File: config.mk
export PLATFORM = ihp-sg13g2
export DESIGN_NAME = ad2s1210_read_scheduler
export DESIGN_NICKNAME = d
export VERILOG_FILES = /design/src/rtl/ad2s1210_pkg.sv /design/src/rtl/ad2s1210_read_scheduler_rr_arbiter_3.sv /design/src/rtl/ad2s1210_read_scheduler.sv
export SDC_FILE = /design/constraint.sdc
export NUM_CORES = 1
export LEC_CHECK = 0
export BUFFER_PORTS_ARGS = -buffer_cell sg13g2_buf_1
export CAP_MARGIN = 20
export CORE_ASPECT_RATIO = 1.25
export CORE_UTILIZATION = 30
export CTS_BUF_LIST = sg13g2_buf_8
export CTS_CLUSTER_SIZE = 8
export DETAILED_ROUTE_END_ITERATION = 16
export PLACE_DENSITY = 0.59
export SLEW_MARGIN = 20
export SYNTH_ARGS = -nofsm -noshare
export SYNTH_HDL_FRONTEND = slang
export SYNTH_SLANG_ARGS = --single-unit
File: constraint.sdc
create_clock -name i_clock -period 2 [get_ports i_clock]
set_clock_uncertainty 0.05 [all_clocks]
set_input_delay 0.3 -clock i_clock [delete_from_list [all_inputs] [get_ports i_clock]]
set_output_delay 0.3 -clock i_clock [all_outputs]
set_load 0.02 [all_outputs]
File: src/rtl/ad2s1210_pkg.sv
// Shared types for the ad2s1210 read scheduler: request encoding (matches the
// driver dest field) and scheduler FSM states.
package ad2s1210_pkg;

   typedef enum logic [1:0] {
      REQ_ANGLE = 2'd0,
      REQ_SPEED = 2'd1,
      REQ_FAULT = 2'd2
   } req_type_t;

   typedef enum logic [1:0] {
      IDLE,
      ISSUE,
      WAIT,
      GAP
   } sched_state_t;

   function automatic req_type_t next_slot(input req_type_t t);
      case (t)
         REQ_ANGLE: return REQ_SPEED;
         REQ_SPEED: return REQ_FAULT;
         default:   return REQ_ANGLE;
      endcase
   endfunction

endpackage

File: src/rtl/ad2s1210_read_scheduler_rr_arbiter_3.sv
// Three-way round-robin arbiter: searches pending slots starting at i_start
// in angle -> speed -> fault order and returns a one-hot grant plus its index.
module rr_arbiter_3
   import ad2s1210_pkg::*;
(
   input  logic [2:0] i_pending,
   input  req_type_t  i_start,
   output logic [2:0] o_grant,
   output req_type_t  o_grant_idx
);

   always_comb begin
      req_type_t w_slot;
      o_grant     = 3'b000;
      o_grant_idx = i_start;
      w_slot      = i_start;
      for (int k = 0; k < 3; k++) begin
         if (o_grant == 3'b000 && i_pending[w_slot]) begin
            o_grant[w_slot] = 1'b1;
            o_grant_idx     = w_slot;
         end
         w_slot = next_slot(w_slot);
      end
   end

endmodule

File: src/rtl/ad2s1210_read_scheduler.sv
// Serialises angle/speed/fault read requests onto the single ad2s1210 driver
// port, with a watchdog on each transfer and saturating overrun/timeout counters.
module ad2s1210_read_scheduler
   import ad2s1210_pkg::*;
#(
   parameter int TIMEOUT_CYCLES = 1024,
   parameter int GAP_CYCLES     = 4,
   parameter int CNT_WIDTH      = 16
) (
   input  logic                 i_clock,
   input  logic                 i_reset_n,
   input  logic                 i_angle_req,
   input  logic                 i_speed_req,
   input  logic                 i_fault_req,
   input  logic                 i_drv_done,
   input  logic                 i_clear_counters,
   output logic                 o_read_angle,
   output logic                 o_read_speed,
   output logic                 o_read_fault,
   output logic                 o_busy,
   output logic [2:0]           o_pending,
   output logic [CNT_WIDTH-1:0] o_overrun_cnt,
   output logic [CNT_WIDTH-1:0] o_timeout_cnt
);

   localparam int WD_W  = $clog2(TIMEOUT_CYCLES);
   localparam int GAP_W = (GAP_CYCLES > 1) ? $clog2(GAP_CYCLES) : 1;
   localparam logic [WD_W-1:0]  WD_LAST  = WD_W'(TIMEOUT_CYCLES - 1);
   localparam logic [GAP_W-1:0] GAP_LAST = GAP_W'((GAP_CYCLES > 0) ? GAP_CYCLES - 1 : 0);
   localparam sched_state_t     POST_XFER = (GAP_CYCLES == 0) ? IDLE : GAP;

   sched_state_t         r_state;
   req_type_t            r_ptr;
   logic [2:0]           r_pending;
   logic [2:0]           r_sel;
   logic [2:0]           r_read;
   logic [WD_W-1:0]      r_wdog;
   logic [GAP_W-1:0]     r_gap;
   logic [CNT_WIDTH-1:0] r_ovr_cnt;
   logic [CNT_WIDTH-1:0] r_to_cnt;

   logic [2:0]           w_req;
   logic [2:0]           w_issue_clr;
   logic [2:0]           w_ovr;
   logic [1:0]           w_ovr_n;
   logic [2:0]           w_grant;
   req_type_t            w_grant_idx;
   logic                 w_timeout;
   logic [CNT_WIDTH:0]   w_ovr_sum;
   logic [CNT_WIDTH:0]   w_to_sum;

   rr_arbiter_3 u_arb (
      .i_pending   (r_pending),
      .i_start     (r_ptr),
      .o_grant     (w_grant),
      .o_grant_idx (w_grant_idx)
   );

   assign w_req       = {i_fault_req, i_speed_req, i_angle_req};
   // A request landing on the very cycle its bit is being issued re-arms it
   // rather than counting as an overrun.
   assign w_issue_clr = (r_state == ISSUE) ? r_sel : 3'b000;
   assign w_ovr       = w_req & r_pending & ~w_issue_clr;
   assign w_ovr_n     = {1'b0, w_ovr[0]} + {1'b0, w_ovr[1]} + {1'b0, w_ovr[2]};
   assign w_timeout   = (r_state == WAIT) && !i_drv_done && (r_wdog == WD_LAST);
   assign w_ovr_sum   = {1'b0, r_ovr_cnt} + {{(CNT_WIDTH-1){1'b0}}, w_ovr_n};
   assign w_to_sum    = {1'b0, r_to_cnt} + (CNT_WIDTH+1)'(1);

   always_ff @(posedge i_clock or negedge i_reset_n) begin
      if (!i_reset_n) begin
         r_pending <= 3'b000;
         r_ovr_cnt <= '0;
         r_to_cnt  <= '0;
      end else begin
         r_pending <= (r_pending & ~w_issue_clr) | w_req;
         if (i_clear_counters)
            r_ovr_cnt <= '0;
         else if (w_ovr_n != 2'd0)
            r_ovr_cnt <= w_ovr_sum[CNT_WIDTH] ? '1 : w_ovr_sum[CNT_WIDTH-1:0];
         if (i_clear_counters)
            r_to_cnt <= '0;
         else if (w_timeout)
            r_to_cnt <= w_to_sum[CNT_WIDTH] ? '1 : w_to_sum[CNT_WIDTH-1:0];
      end
   end

   always_ff @(posedge i_clock or negedge i_reset_n) begin
      if (!i_reset_n) begin
         r_state <= IDLE;
         r_ptr   <= REQ_ANGLE;
         r_sel   <= 3'b000;
         r_read  <= 3'b000;
         r_wdog  <= '0;
         r_gap   <= '0;
      end else begin
         case (r_state)
            IDLE: begin
               if (|r_pending) begin
                  r_state <= ISSUE;
                  r_sel   <= w_grant;
                  r_read  <= w_grant;
                  r_ptr   <= next_slot(w_grant_idx);
               end
            end
            ISSUE: begin
               r_read  <= 3'b000;
               r_wdog  <= '0;
               r_state <= WAIT;
            end
            WAIT: begin
               // Done beats a same-cycle watchdog expiry; an aborted read is dropped.
               if (i_drv_done || r_wdog == WD_LAST) begin
                  r_state <= POST_XFER;
                  r_gap   <= '0;
               end else begin
                  r_wdog <= r_wdog + 1'b1;
               end
            end
            GAP: begin
               if (r_gap == GAP_LAST) r_state <= IDLE;
               else                   r_gap   <= r_gap + 1'b1;
            end
            default: r_state <= IDLE;
         endcase
      end
   end

   assign o_read_angle  = r_read[0];
   assign o_read_speed  = r_read[1];
   assign o_read_fault  = r_read[2];
   assign o_busy        = (r_state == ISSUE) || (r_state == WAIT);
   assign o_pending     = r_pending;
   assign o_overrun_cnt = r_ovr_cnt;
   assign o_timeout_cnt = r_to_cnt;

endmodule
==> flow_metrics.env, run 1 <==
export IMPL_outcome="finished, violations left"
export IMPL_violations="fanout limit"
export IMPL_final_cell_mix="66 x buf_1, 57 x dfrbpq_1, 42 x a21oi_1"
export IMPL_finalSetupTns_ns=0
export IMPL_dr_total_vias=2747
export IMPL_rows=39
export IMPL_htree_levels=4
export IMPL_p_int_uw=2580
export IMPL_synth_comb_area_leader="simple AND/OR/NAND/NOR gates"
export IMPL_track_usage_pct=5.03
export IMPL_layout_commonest_cell="buf_1"
export IMPL_dieArea_mm2=0.0293
export IMPL_grt_pass1_wl_mm=16.9
export IMPL_netSwitchingFraction_pct=22.4
export IMPL_vdd_ir_drop_max_uv=5640
export IMPL_firstDrtPassIters=4
export IMPL_avgSynthCellArea_um2=16.1
export IMPL_timing_final_crit_share_pct=83.8
export IMPL_fmax_ghz=0.596
export IMPL_cts_clk_slew_worst_paths_ns=0.03
export IMPL_crit_top_cell="a21oi_2"
export IMPL_drc=0
export IMPL_avgViaCountPerCell=6.48
export IMPL_wire_per_inst_um=24.4
export IMPL_combPwrFrac_pct=14.7
export IMPL_setup_viol=0
export IMPL_synthXorXnorAreaFrac_pct=0.784
export IMPL_layout_drive_gt1_share_pct=5.42
export IMPL_cts_tree="done"
export IMPL_fin_cells=424
export IMPL_synth_cell_type_count=28
export IMPL_required_ns=2.03
export IMPL_yosysWarnings=1
export IMPL_hold_class="primary input to flop"
export IMPL_p_sw_uw=746
export IMPL_grt_pass1_vias=2811
export IMPL_ios=46
export IMPL_grt_max_degree=17
export IMPL_rsz0062_at_grt="false"
export IMPL_clkPwrFrac_pct=29.4
export IMPL_powerDensity_mw_per_mm2=523
export IMPL_period_minus_slack_ns=1.68
export IMPL_netlist_area_mm2=0.00556
export IMPL_drv_fanout=1
export IMPL_crit_fanout=8
export IMPL_synth_simple_area_share_pct=28.1
export IMPL_tightest_slew_ns=0.249
export IMPL_core_area_mm2=0.0179
export IMPL_path_class="flop to flop"
export IMPL_synthMuxAreaShare_pct=0.653
export IMPL_cts_sinks=57
export IMPL_crit_arrival_ns=1.71
export IMPL_clockRootBuffer="buf_8"
export IMPL_relSlewSlack_pct=90.1
export IMPL_nets=426
export IMPL_dpl_hpwl_mm=7.86
export IMPL_cts_setup_buffers=0
export IMPL_antenna_found_initial=0
export IMPL_clockBufferDepth=2
export IMPL_drv_cap=0
export IMPL_ant_nets=0
export IMPL_critPathSlowestCell="dfrbpq_1"
export IMPL_clock_latency_ns=0.23
export IMPL_critPathMaxStageDelay_ns=0.25
export IMPL_post_cts_resized=0
export IMPL_finalWeightedCongestion=0.465
export IMPL_hold_viol_final=0
export IMPL_antenna_cells=0
export IMPL_start_kind="flop"
export IMPL_synth_compound_area_share_pct=16.3
export IMPL_p_seq_share_pct=55.9
export IMPL_yosysSeqAreaShare_pct=50.3
export IMPL_cellLeakagePower_uw=0.742
export IMPL_placed_cells=400
export IMPL_overflow=0
export IMPL_n_tap_cell=0
export IMPL_start_util_pct=31.0
export IMPL_cts_hold_fix_buffers=0
export IMPL_die_h_um=187
export IMPL_first_iter_violations=129
export IMPL_drv_slew=0
export IMPL_synth_cells=345
export IMPL_area_growth_pct=14.5
export IMPL_synth_seq_cells=57
export IMPL_path_cells="and2_1 -> nand4_1 -> a21oi_2 -> nand3_1 -> a21oi_2 -> buf_1 -> a21oi_1 -> nor3_1"
export IMPL_io_buffers=45
export IMPL_wirelength_mm=10.4
export IMPL_endpoint_kind="flop"
export IMPL_synth_net_count=352
export IMPL_fp_dieW_um=157
export IMPL_cts_inserted_buffers=17
[metrics by stage]
step	utilization (%)	total power, uW	cell area (um2)	worst slack (ns)	hold WS [ns]
3_3_place_gp	33.1	2360	5920	0.305	0.239
4_1_cts	35.5	3360	6360	0.326	0.181
2_1_floorplan	-	2210	5560	0.511	0.234
3_5_place_dp	33.1	2370	5920	0.242	0.249
6_report	35.5	3330	6360	0.323	0.195
5_1_grt	35.5	3490	6360	0.157	0.184
[cells by family (layout without fill, tap and decap cells)]
group                     Yosys count  count (layout)
and+or+nand+nor                   165             165
buffers and inverters              30             109
AOI/OAI and AO/OA                  88              88
DFF                                57              57
xor gates and xnor gates            3               3
muxes                               2               2
[path summary, 6_finish.rpt]
kind                       depth (start not counted)           endpoint        startpoint  slack (ns)
max in group asynchronous                          3           r_gap[1]         i_reset_n        1.10
setup reg to reg                                   8  o_overrun_cnt[14]      o_pending[0]        0.32
setup / recovery                                   8  o_overrun_cnt[14]      o_pending[0]        0.32
hold / removal                                     2       o_pending[2]       i_fault_req        0.20
min in group asynchronous                          2          r_wdog[2]         i_reset_n        0.42
hold reg to reg                                    2   o_timeout_cnt[4]  o_timeout_cnt[4]        0.25
[layer usage]
layer / vias to the layer above / wire (um) / GRT usage [%]
Metal2: 1262 / 5690 / 13.2
Metal3: 46 / 4470 / 7.57
Metal4: 2 / 194 / 0
Metal5: - / 4 / 0
Metal1: 1437 / - / -
[registers in the layout (all words and copies together), names as in the netlist]
name / count
r_state: 2
r_gap: 2
r_wdog: 10
o_overrun_cnt: 16
r_sel: 3
o_pending: 3
r_read: 3
r_ptr: 2
o_timeout_cnt: 16
[Yosys cell counts, drive strengths merged]
cell type  count  area, um2
nand4          7       76.2
and2          19        172
nand3         22        200
buf           13        129
nand2         25        189
o21ai         18        163
and4          13        189
nor2          24        174
dfrbpq        57       2790
nor3          24        218
a221oi         5       72.6
a22oi          5       54.2
nand3b         6       76.2
or2            1       9.07
xor2           2       29.0
nor4           1       10.9
nor2b          4       36.3
nand2b         9       81.6
a21o          16        203
xnor2          1       14.5
and3          10        127
a21oi         44        410
mux2           2       36.3
inv           17       92.5
[power by group through the flow]
stage | Combinational, uW | Clock (uW) | Sequential (uW)
final | 490 | 979 | 1860
after global placement | 487 | 0 | 1870
after CTS | 497 | 1000 | 1860
after detailed placement | 492 | 0 | 1870
after floorplan | 341 | 0 | 1870
after global routing | 550 | 1060 | 1880
[critical path, delay by kind of cell (launching register included)]
| family | cells | cell delay [ns] |
|---|---|---|
| DFF | 1 | 0.25 |
| and+or+nand+nor | 4 | 0.66 |
| buffers and inverters | 1 | 0.15 |
| AOI/OAI and AO/OA | 3 | 0.43 |
[final cells by class]
class | count | area [um2]
clock inverter | 7 | 38.1
inverter | 17 | 92.5
clock buffer | 17 | 401
multi-input combinational | 258 | 2540
fill | 1172 | 11500
timing repair buffer | 68 | 497
sequential | 57 | 2790
(Power assumes the default switching activity.)
==> run 2, diff against run 1 <==
clock period = 1.7 ns   (was 2 ns; I/O delays follow)
==> run 2 against run 1 <==
Net effect:
- the run still ends with fanout limit unresolved
- utilization grew 0.34 points
- first-iteration DRC count fell by 20%
- via count up 0.73%
- final cell count increased by 1.7%
==> flow_metrics.env, run 2 (synthesis gave the netlist of run 1 again) <==
export IMPL_ff_latch_area_mm2=0.00279
export IMPL_grt_max_degree=17
export IMPL_path_class="flop to flop"
export IMPL_antenna_found_initial=0
export IMPL_dr_wl_metal3_mm=4.52
export IMPL_nets=433
export IMPL_powerDensity_mw_per_mm2=610
export IMPL_wirelength_mm=10.7
export IMPL_avgViaCountPerCell=6.42
export IMPL_drv_slew=0
export IMPL_clock_latency_ns=0.23
export IMPL_area_growth_pct=15.6
export IMPL_final_cell_mix="73 x buf_1, 57 x dfrbpq_1, 42 x a21oi_1"
export IMPL_grt_pass1_vias=2718
export IMPL_finalSetupTns_ns=0
export IMPL_antenna_cells=0
export IMPL_cts_sinks=57
export IMPL_finalWeightedCongestion=0.467
export IMPL_start_kind="flop"
export IMPL_htree_levels=4
export IMPL_cts_clk_slew_worst_paths_ns=0.03
export IMPL_ios=46
export IMPL_dieArea_mm2=0.0293
export IMPL_cellLeakagePower_uw=0.736
export IMPL_required_ns=1.75
export IMPL_critPathSlowestCell="dfrbpq_1"
export IMPL_r2r_end="o_overrun_cnt[10]"
export IMPL_cts_hold_fix_buffers=0
export IMPL_wire_per_inst_um=24.8
export IMPL_fin_total_pwr_uw=3920
export IMPL_whs_path_depth=2
export IMPL_first_iter_violations=103
export IMPL_cp_num_buf_inv=2
export IMPL_firstDrtPassIters=4
export IMPL_clockBufferDepth=2
export IMPL_cts_inserted_buffers=17
export IMPL_io_buffers=45
export IMPL_dpl_hpwl_mm=8.10
export IMPL_rr_startpoint="r_state[0]"
export IMPL_period_minus_slack_ns=1.57
export IMPL_fp_dieW_um=157
export IMPL_post_cts_resized=0
export IMPL_placed_cells=406
export IMPL_hold_class="primary input to flop"
export IMPL_holdPathEnd="o_pending[2]"
export IMPL_die_h_um=187
export IMPL_drc=0
export IMPL_tightest_slew_ns=0.304
export IMPL_metal2_length_mm=5.92
export IMPL_outcome="finished, violations left"
export IMPL_fin_cells=431
export IMPL_relSlewSlack_pct=87.9
export IMPL_crit_fanout=8
export IMPL_rows=39
export IMPL_cts_setup_buffers=0
export IMPL_start_util_pct=31.0
export IMPL_core_area_mm2=0.0179
export IMPL_grt_pass1_wl_mm=16.9
export IMPL_multi_input_area_mm2=0.00254
export IMPL_r2r_slack_ns=0.13
export IMPL_timing_final_crit_share_pct=92.3
export IMPL_reg2reg_depth=9
export IMPL_layout_drive_gt1_share_pct=5.34
export IMPL_rsz0062_at_grt="false"
export IMPL_n_tap_cell=0
export IMPL_fmax_ghz=0.637
export IMPL_ant_nets=0
export IMPL_layout_commonest_cell="buf_1"
export IMPL_path_cells="nand3b_1 -> nand4_1 -> a21oi_1 -> o21ai_1 -> a21oi_2 -> buf_4 -> buf_1 -> o21ai_1 -> a21oi_1"
export IMPL_clockRootBuffer="buf_8"
export IMPL_critPathMaxStageDelay_ns=0.24
export IMPL_holdCritStartpoint="i_fault_req"
export IMPL_vdd_ir_drop_max_uv=4890
export IMPL_drv_fanout=1
export IMPL_critical_path_top_delay_family="compound AO/OA/AOI/OAI gates"
export IMPL_dr_total_vias=2767
export IMPL_cts_tree="done"
export IMPL_track_usage_pct=5.11
export IMPL_hold_viol_final=0
export IMPL_fillers=1194
export IMPL_setup_viol=0
export IMPL_endpoint_kind="flop"
export IMPL_overflow=0
export IMPL_crit_arrival_ns=1.62
export IMPL_drv_cap=0
export IMPL_metal4WireLength_um=261
export IMPL_violations="fanout limit"
[run 2: power breakdown]
group | internal [uW] | switching [uW] | total (uW)
Combinational | 235 | 354 | 589
Clock | 737 | 408 | 1150
Sequential | 2070 | 118 | 2190
[run 2: routing by layer]
metal   share of wire (%)  global-route usage [%]  vias up
Metal1                  -                       -     1458
Metal2                 55                    13.3     1260
Metal3                 42                    7.79       49
Metal4                2.4                       0        0
Metal5                  0                       0        -
[run 2: cell type report]
| cell class | count | area share, % |
|---|---|---|
| Clock inverter | 7 | 0.593 |
| Inverter | 17 | 1.44 |
| Clock buffer | 17 | 6.24 |
| Timing Repair Buffer | 75 | 8.70 |
| Multi-Input combinational cell | 258 | 39.6 |
| Sequential cell | 57 | 43.5 |
[run 2: how the worst max path moves through the flow]
stage	from	endpoint	cells after the start
floorplan	o_pending[0]	o_overrun_cnt[11]	8
global placement	i_speed_req	o_overrun_cnt[7]	9
detailed placement	i_speed_req	o_overrun_cnt[11]	9
CTS	r_state[0]	o_overrun_cnt[10]	9
global route	r_state[0]	o_overrun_cnt[8]	8
finish	r_state[0]	o_overrun_cnt[10]	9
[run 2: through the flow]
stage	setup WS [ns]	utilization [%]	area, um2	hold WS (ns)
floorplan	0.211	-	5560	0.234
global placement	0.168	33.4	5980	0.237
detailed placement	0.102	33.4	5980	0.250
CTS	0.152	35.8	6420	0.133
global route	0.0179	35.9	6420	0.124
finish	0.131	35.9	6420	0.148
==> run 3, diff against run 2 <==
ABC_AREA = 1   (was default)
CORE_UTILIZATION = 35   (was 30)
PLACE_DENSITY = 0.66   (was 0.59)
==> run 3 against run 2 <==
Net effect:
- the flow finishes with violations (fanout limit, setup timing)
- largest power group unchanged
- wire length grew 21%
- global-route usage grew 2.3 points
- final cell count grew 44%
- clock power is essentially flat
- total power grew 13%
- worst setup slack lost 0.47 ns
- sequential power is essentially flat
- sequential share of layout area shrank 7.6 points
- maximum frequency shrank 23%
- non-clock buffer count grew 148
==> flow_metrics.env, run 3 <==
export IMPL_outcome="finished, violations left"
export IMPL_violations="fanout limit, setup timing"
export IMPL_fin_cells=619
export IMPL_cellLeakagePower_uw=0.491
export IMPL_path_cells="inv_4 -> nand3_1 -> buf_1 -> nand3_1 -> nand2_2 -> nand2_2 -> nand2_1 -> nand2_2 -> nor2b_2 -> a21oi_2 -> nor3_2 -> nand4_1 -> nor3_2 -> nand4_1 -> nor3_2 -> nand3_1 -> buf_1 -> a21oi_1"
export IMPL_powerDensity_mw_per_mm2=566
export IMPL_core_area_mm2=0.0150
export IMPL_layout_commonest_cell="buf_1"
export IMPL_synth_common_cells="76 x inv_1, 57 x dfrbpq_1, 52 x nand2_1"
export IMPL_layout_drive_gt1_share_pct=21.8
export IMPL_hold_viol_final=0
export IMPL_drv_cap=0
export IMPL_ant_nets=0
export IMPL_area_growth_pct=45.7
export IMPL_drc=0
export IMPL_wirelength_mm=13.0
export IMPL_start_kind="flop"
export IMPL_avgViaCountPerCell=5.25
export IMPL_placed_cells=503
export IMPL_final_cell_mix="204 x buf_1, 72 x inv_1, 50 x dfrbpq_1"
export IMPL_overflow=0
export IMPL_cts_inserted_buffers=17
export IMPL_fp_dieW_um=146
export IMPL_htree_levels=4
export IMPL_rsz0062_at_grt="true"
export IMPL_holdWs_ns=0.170
export IMPL_synth_seq_cells=57
export IMPL_nets=613
export IMPL_synthTopCellsByArea="dfrbpq_1 52%, inv_1 7.7%, o21ai_1 7.3%, nand2_1 7.0%, a21oi_1 6.4%"
export IMPL_tightest_slew_ns=0.272
export IMPL_period_minus_slack_ns=2.04
export IMPL_first_iter_violations=163
export IMPL_wire_per_inst_um=21.0
export IMPL_drv_fanout=1
export IMPL_path_class="flop to flop"
export IMPL_yosysWarnings=1
export IMPL_io_buffers=45
export IMPL_synth_cell_type_count=26
export IMPL_synthMostInstantiatedCell="inv_1"
export IMPL_drv_slew=0
export IMPL_vdd_ir_drop_max_uv=5310
export IMPL_cts_clk_slew_worst_paths_ns=0.03
export IMPL_critPathMaxStageDelay_ns=0.20
export IMPL_clockBufferDepth=2
export IMPL_start_util_pct=35.8
export IMPL_n_tap_cell=0
export IMPL_antenna_cells=0
export IMPL_synth_ff_type="dfrbpq_1"
export IMPL_dr_total_vias=3249
export IMPL_endpoint_kind="flop"
export IMPL_place_area_mm2=0.00642
export IMPL_fillers=876
export IMPL_dpl_hpwl_mm=8.24
export IMPL_dieArea_mm2=0.0253
export IMPL_clockRootBuffer="buf_8"
export IMPL_track_usage_pct=7.39
export IMPL_grt_pass1_wl_mm=20.9
export IMPL_antenna_found_initial=0
export IMPL_hold_class="primary input to flop"
export IMPL_yosysSeqAreaShare_pct=52.0
export IMPL_avgSynthCellArea_um2=14.5
export IMPL_clock_latency_ns=0.22
export IMPL_firstDrtPassIters=4
export IMPL_setup_viol=32
export IMPL_fmax_ghz=0.491
export IMPL_ios=46
export IMPL_cts_tree="done"
export IMPL_synth_top_cell_area_share_pct=52.0
export IMPL_grt_pass1_vias=3264
export IMPL_critPathSlowestCell="dfrbpq_2"
export IMPL_crit_fanout=5
export IMPL_grt_max_degree=17
export IMPL_synth_cells=370
export IMPL_design_area_mm2=0.00783
export IMPL_crit_arrival_ns=2.08
export IMPL_die_h_um=174
export IMPL_netlist_area_mm2=0.00537
export IMPL_timing_final_crit_share_pct=120
export IMPL_cts_sinks=57
export IMPL_finalWeightedCongestion=0.496
export IMPL_dpl_worst_slack_ns=-0.283
export IMPL_synth_net_count=377
export IMPL_required_ns=1.74
export IMPL_yosys_area_top_type="dfrbpq_1"
export IMPL_multi_input_area_mm2=0.00235
export IMPL_relSlewSlack_pct=89.1
export IMPL_final_setup_worst_slack_ns=-0.336
export IMPL_ff_latch_area_mm2=0.00281
export IMPL_rows=36
-- run 3: changes by cell type in the layout (fill, tap and decap cells not counted), moves of 15 or more --
cell | previous run | this run
inv_2 | 0 | 18
inv_1 | 24 | 72
o21ai_1 | 18 | 43
and2_1 | 19 | 1
nor2_1 | 24 | 8
a21o_1 | 16 | 1
a21oi_1 | 42 | 14
nor2_2 | 0 | 22
nand2_1 | 23 | 42
buf_1 | 73 | 204
nor3_1 | 24 | 2
a21oi_2 | 2 | 26
-- run 3: critical path: cells and delay by family, from the launching register on --
kind	cells	cell delay, ns
flops	1	0.20
compound gates	2	0.15
simple gates	13	1.26
buf+inv	3	0.24
-- run 3: worst paths after layout --
path	from	endpoint	slack (ns)	depth (start not counted)
setup / recovery	r_state[1]	o_overrun_cnt[13]	-0.34	18
hold / removal	i_speed_req	o_pending[1]	0.17	3
setup reg to reg	r_state[1]	o_overrun_cnt[13]	-0.34	18
hold reg to reg	r_gap[1]	r_gap[1]	0.24	2
max in group asynchronous	i_reset_n	o_timeout_cnt[6]	0.87	3
min in group asynchronous	i_reset_n	o_timeout_cnt[11]	0.28	1
-- run 3: final cells by class --
cell class / instances / share of cell area [%]
clock buffer: 17 / 5.12
clock inverter: 15 / 1.04
inverter: 77 / 5.91
multi-input combinational: 230 / 30.1
sequential: 57 / 35.8
timing repair buffer: 223 / 22.1
-- run 3: power by group --
group	internal (uW)	switching, uW	total, uW
Clock	752	431	1180
Combinational	431	638	1070
Sequential	2100	83.0	2180
Total	3280	1150	4430
-- run 3: kinds of logic (layout without fill, tap and decap cells) --
logic type / after synthesis / after routing / synth area share, %
buffers and inverters: 83 / 332 / 9.45
xor gates and xnor gates: 12 / 12 / 3.24
DFF: 57 / 57 / 52.0
AOI/OAI and AO/OA: 87 / 87 / 15.1
and+or+nand+nor: 131 / 131 / 20.3
-- run 3: what timing repair did --
| action | CTS | global route |
|---|---|---|
| hold buffers | 0 | 0 |
| gates resized for setup | 39 | 41 |
| pin swaps | 11 | 19 |
| endpoints found under the setup margin | 43 | 45 |
| setup buffers | 98 | 13 |
-- run 3: per-layer routing --
layer	GRT usage (%)	share of wire (%)	wire [um]	vias to the layer above
Metal3	8.98	34	4430	133
Metal5	0	0.092	12	-
Metal2	20.9	59	7640	1405
Metal4	1.28	7.0	916	2
Metal1	-	-	-	1709
-- run 3: per-stage QoR --
| stage | utilization (%) | TNS [ns] | power, uW |
|---|---|---|---|
| final | 52.1 | -8.49 | 4440 |
| after global routing | 52.1 | -14.80 | 4680 |
| after CTS | 51.6 | -5.38 | 4360 |
| after detailed placement | 42.7 | -7.75 | 3070 |
| after global placement | 42.7 | -5.47 | 3040 |
| after floorplan | - | -10.66 | 2770 |
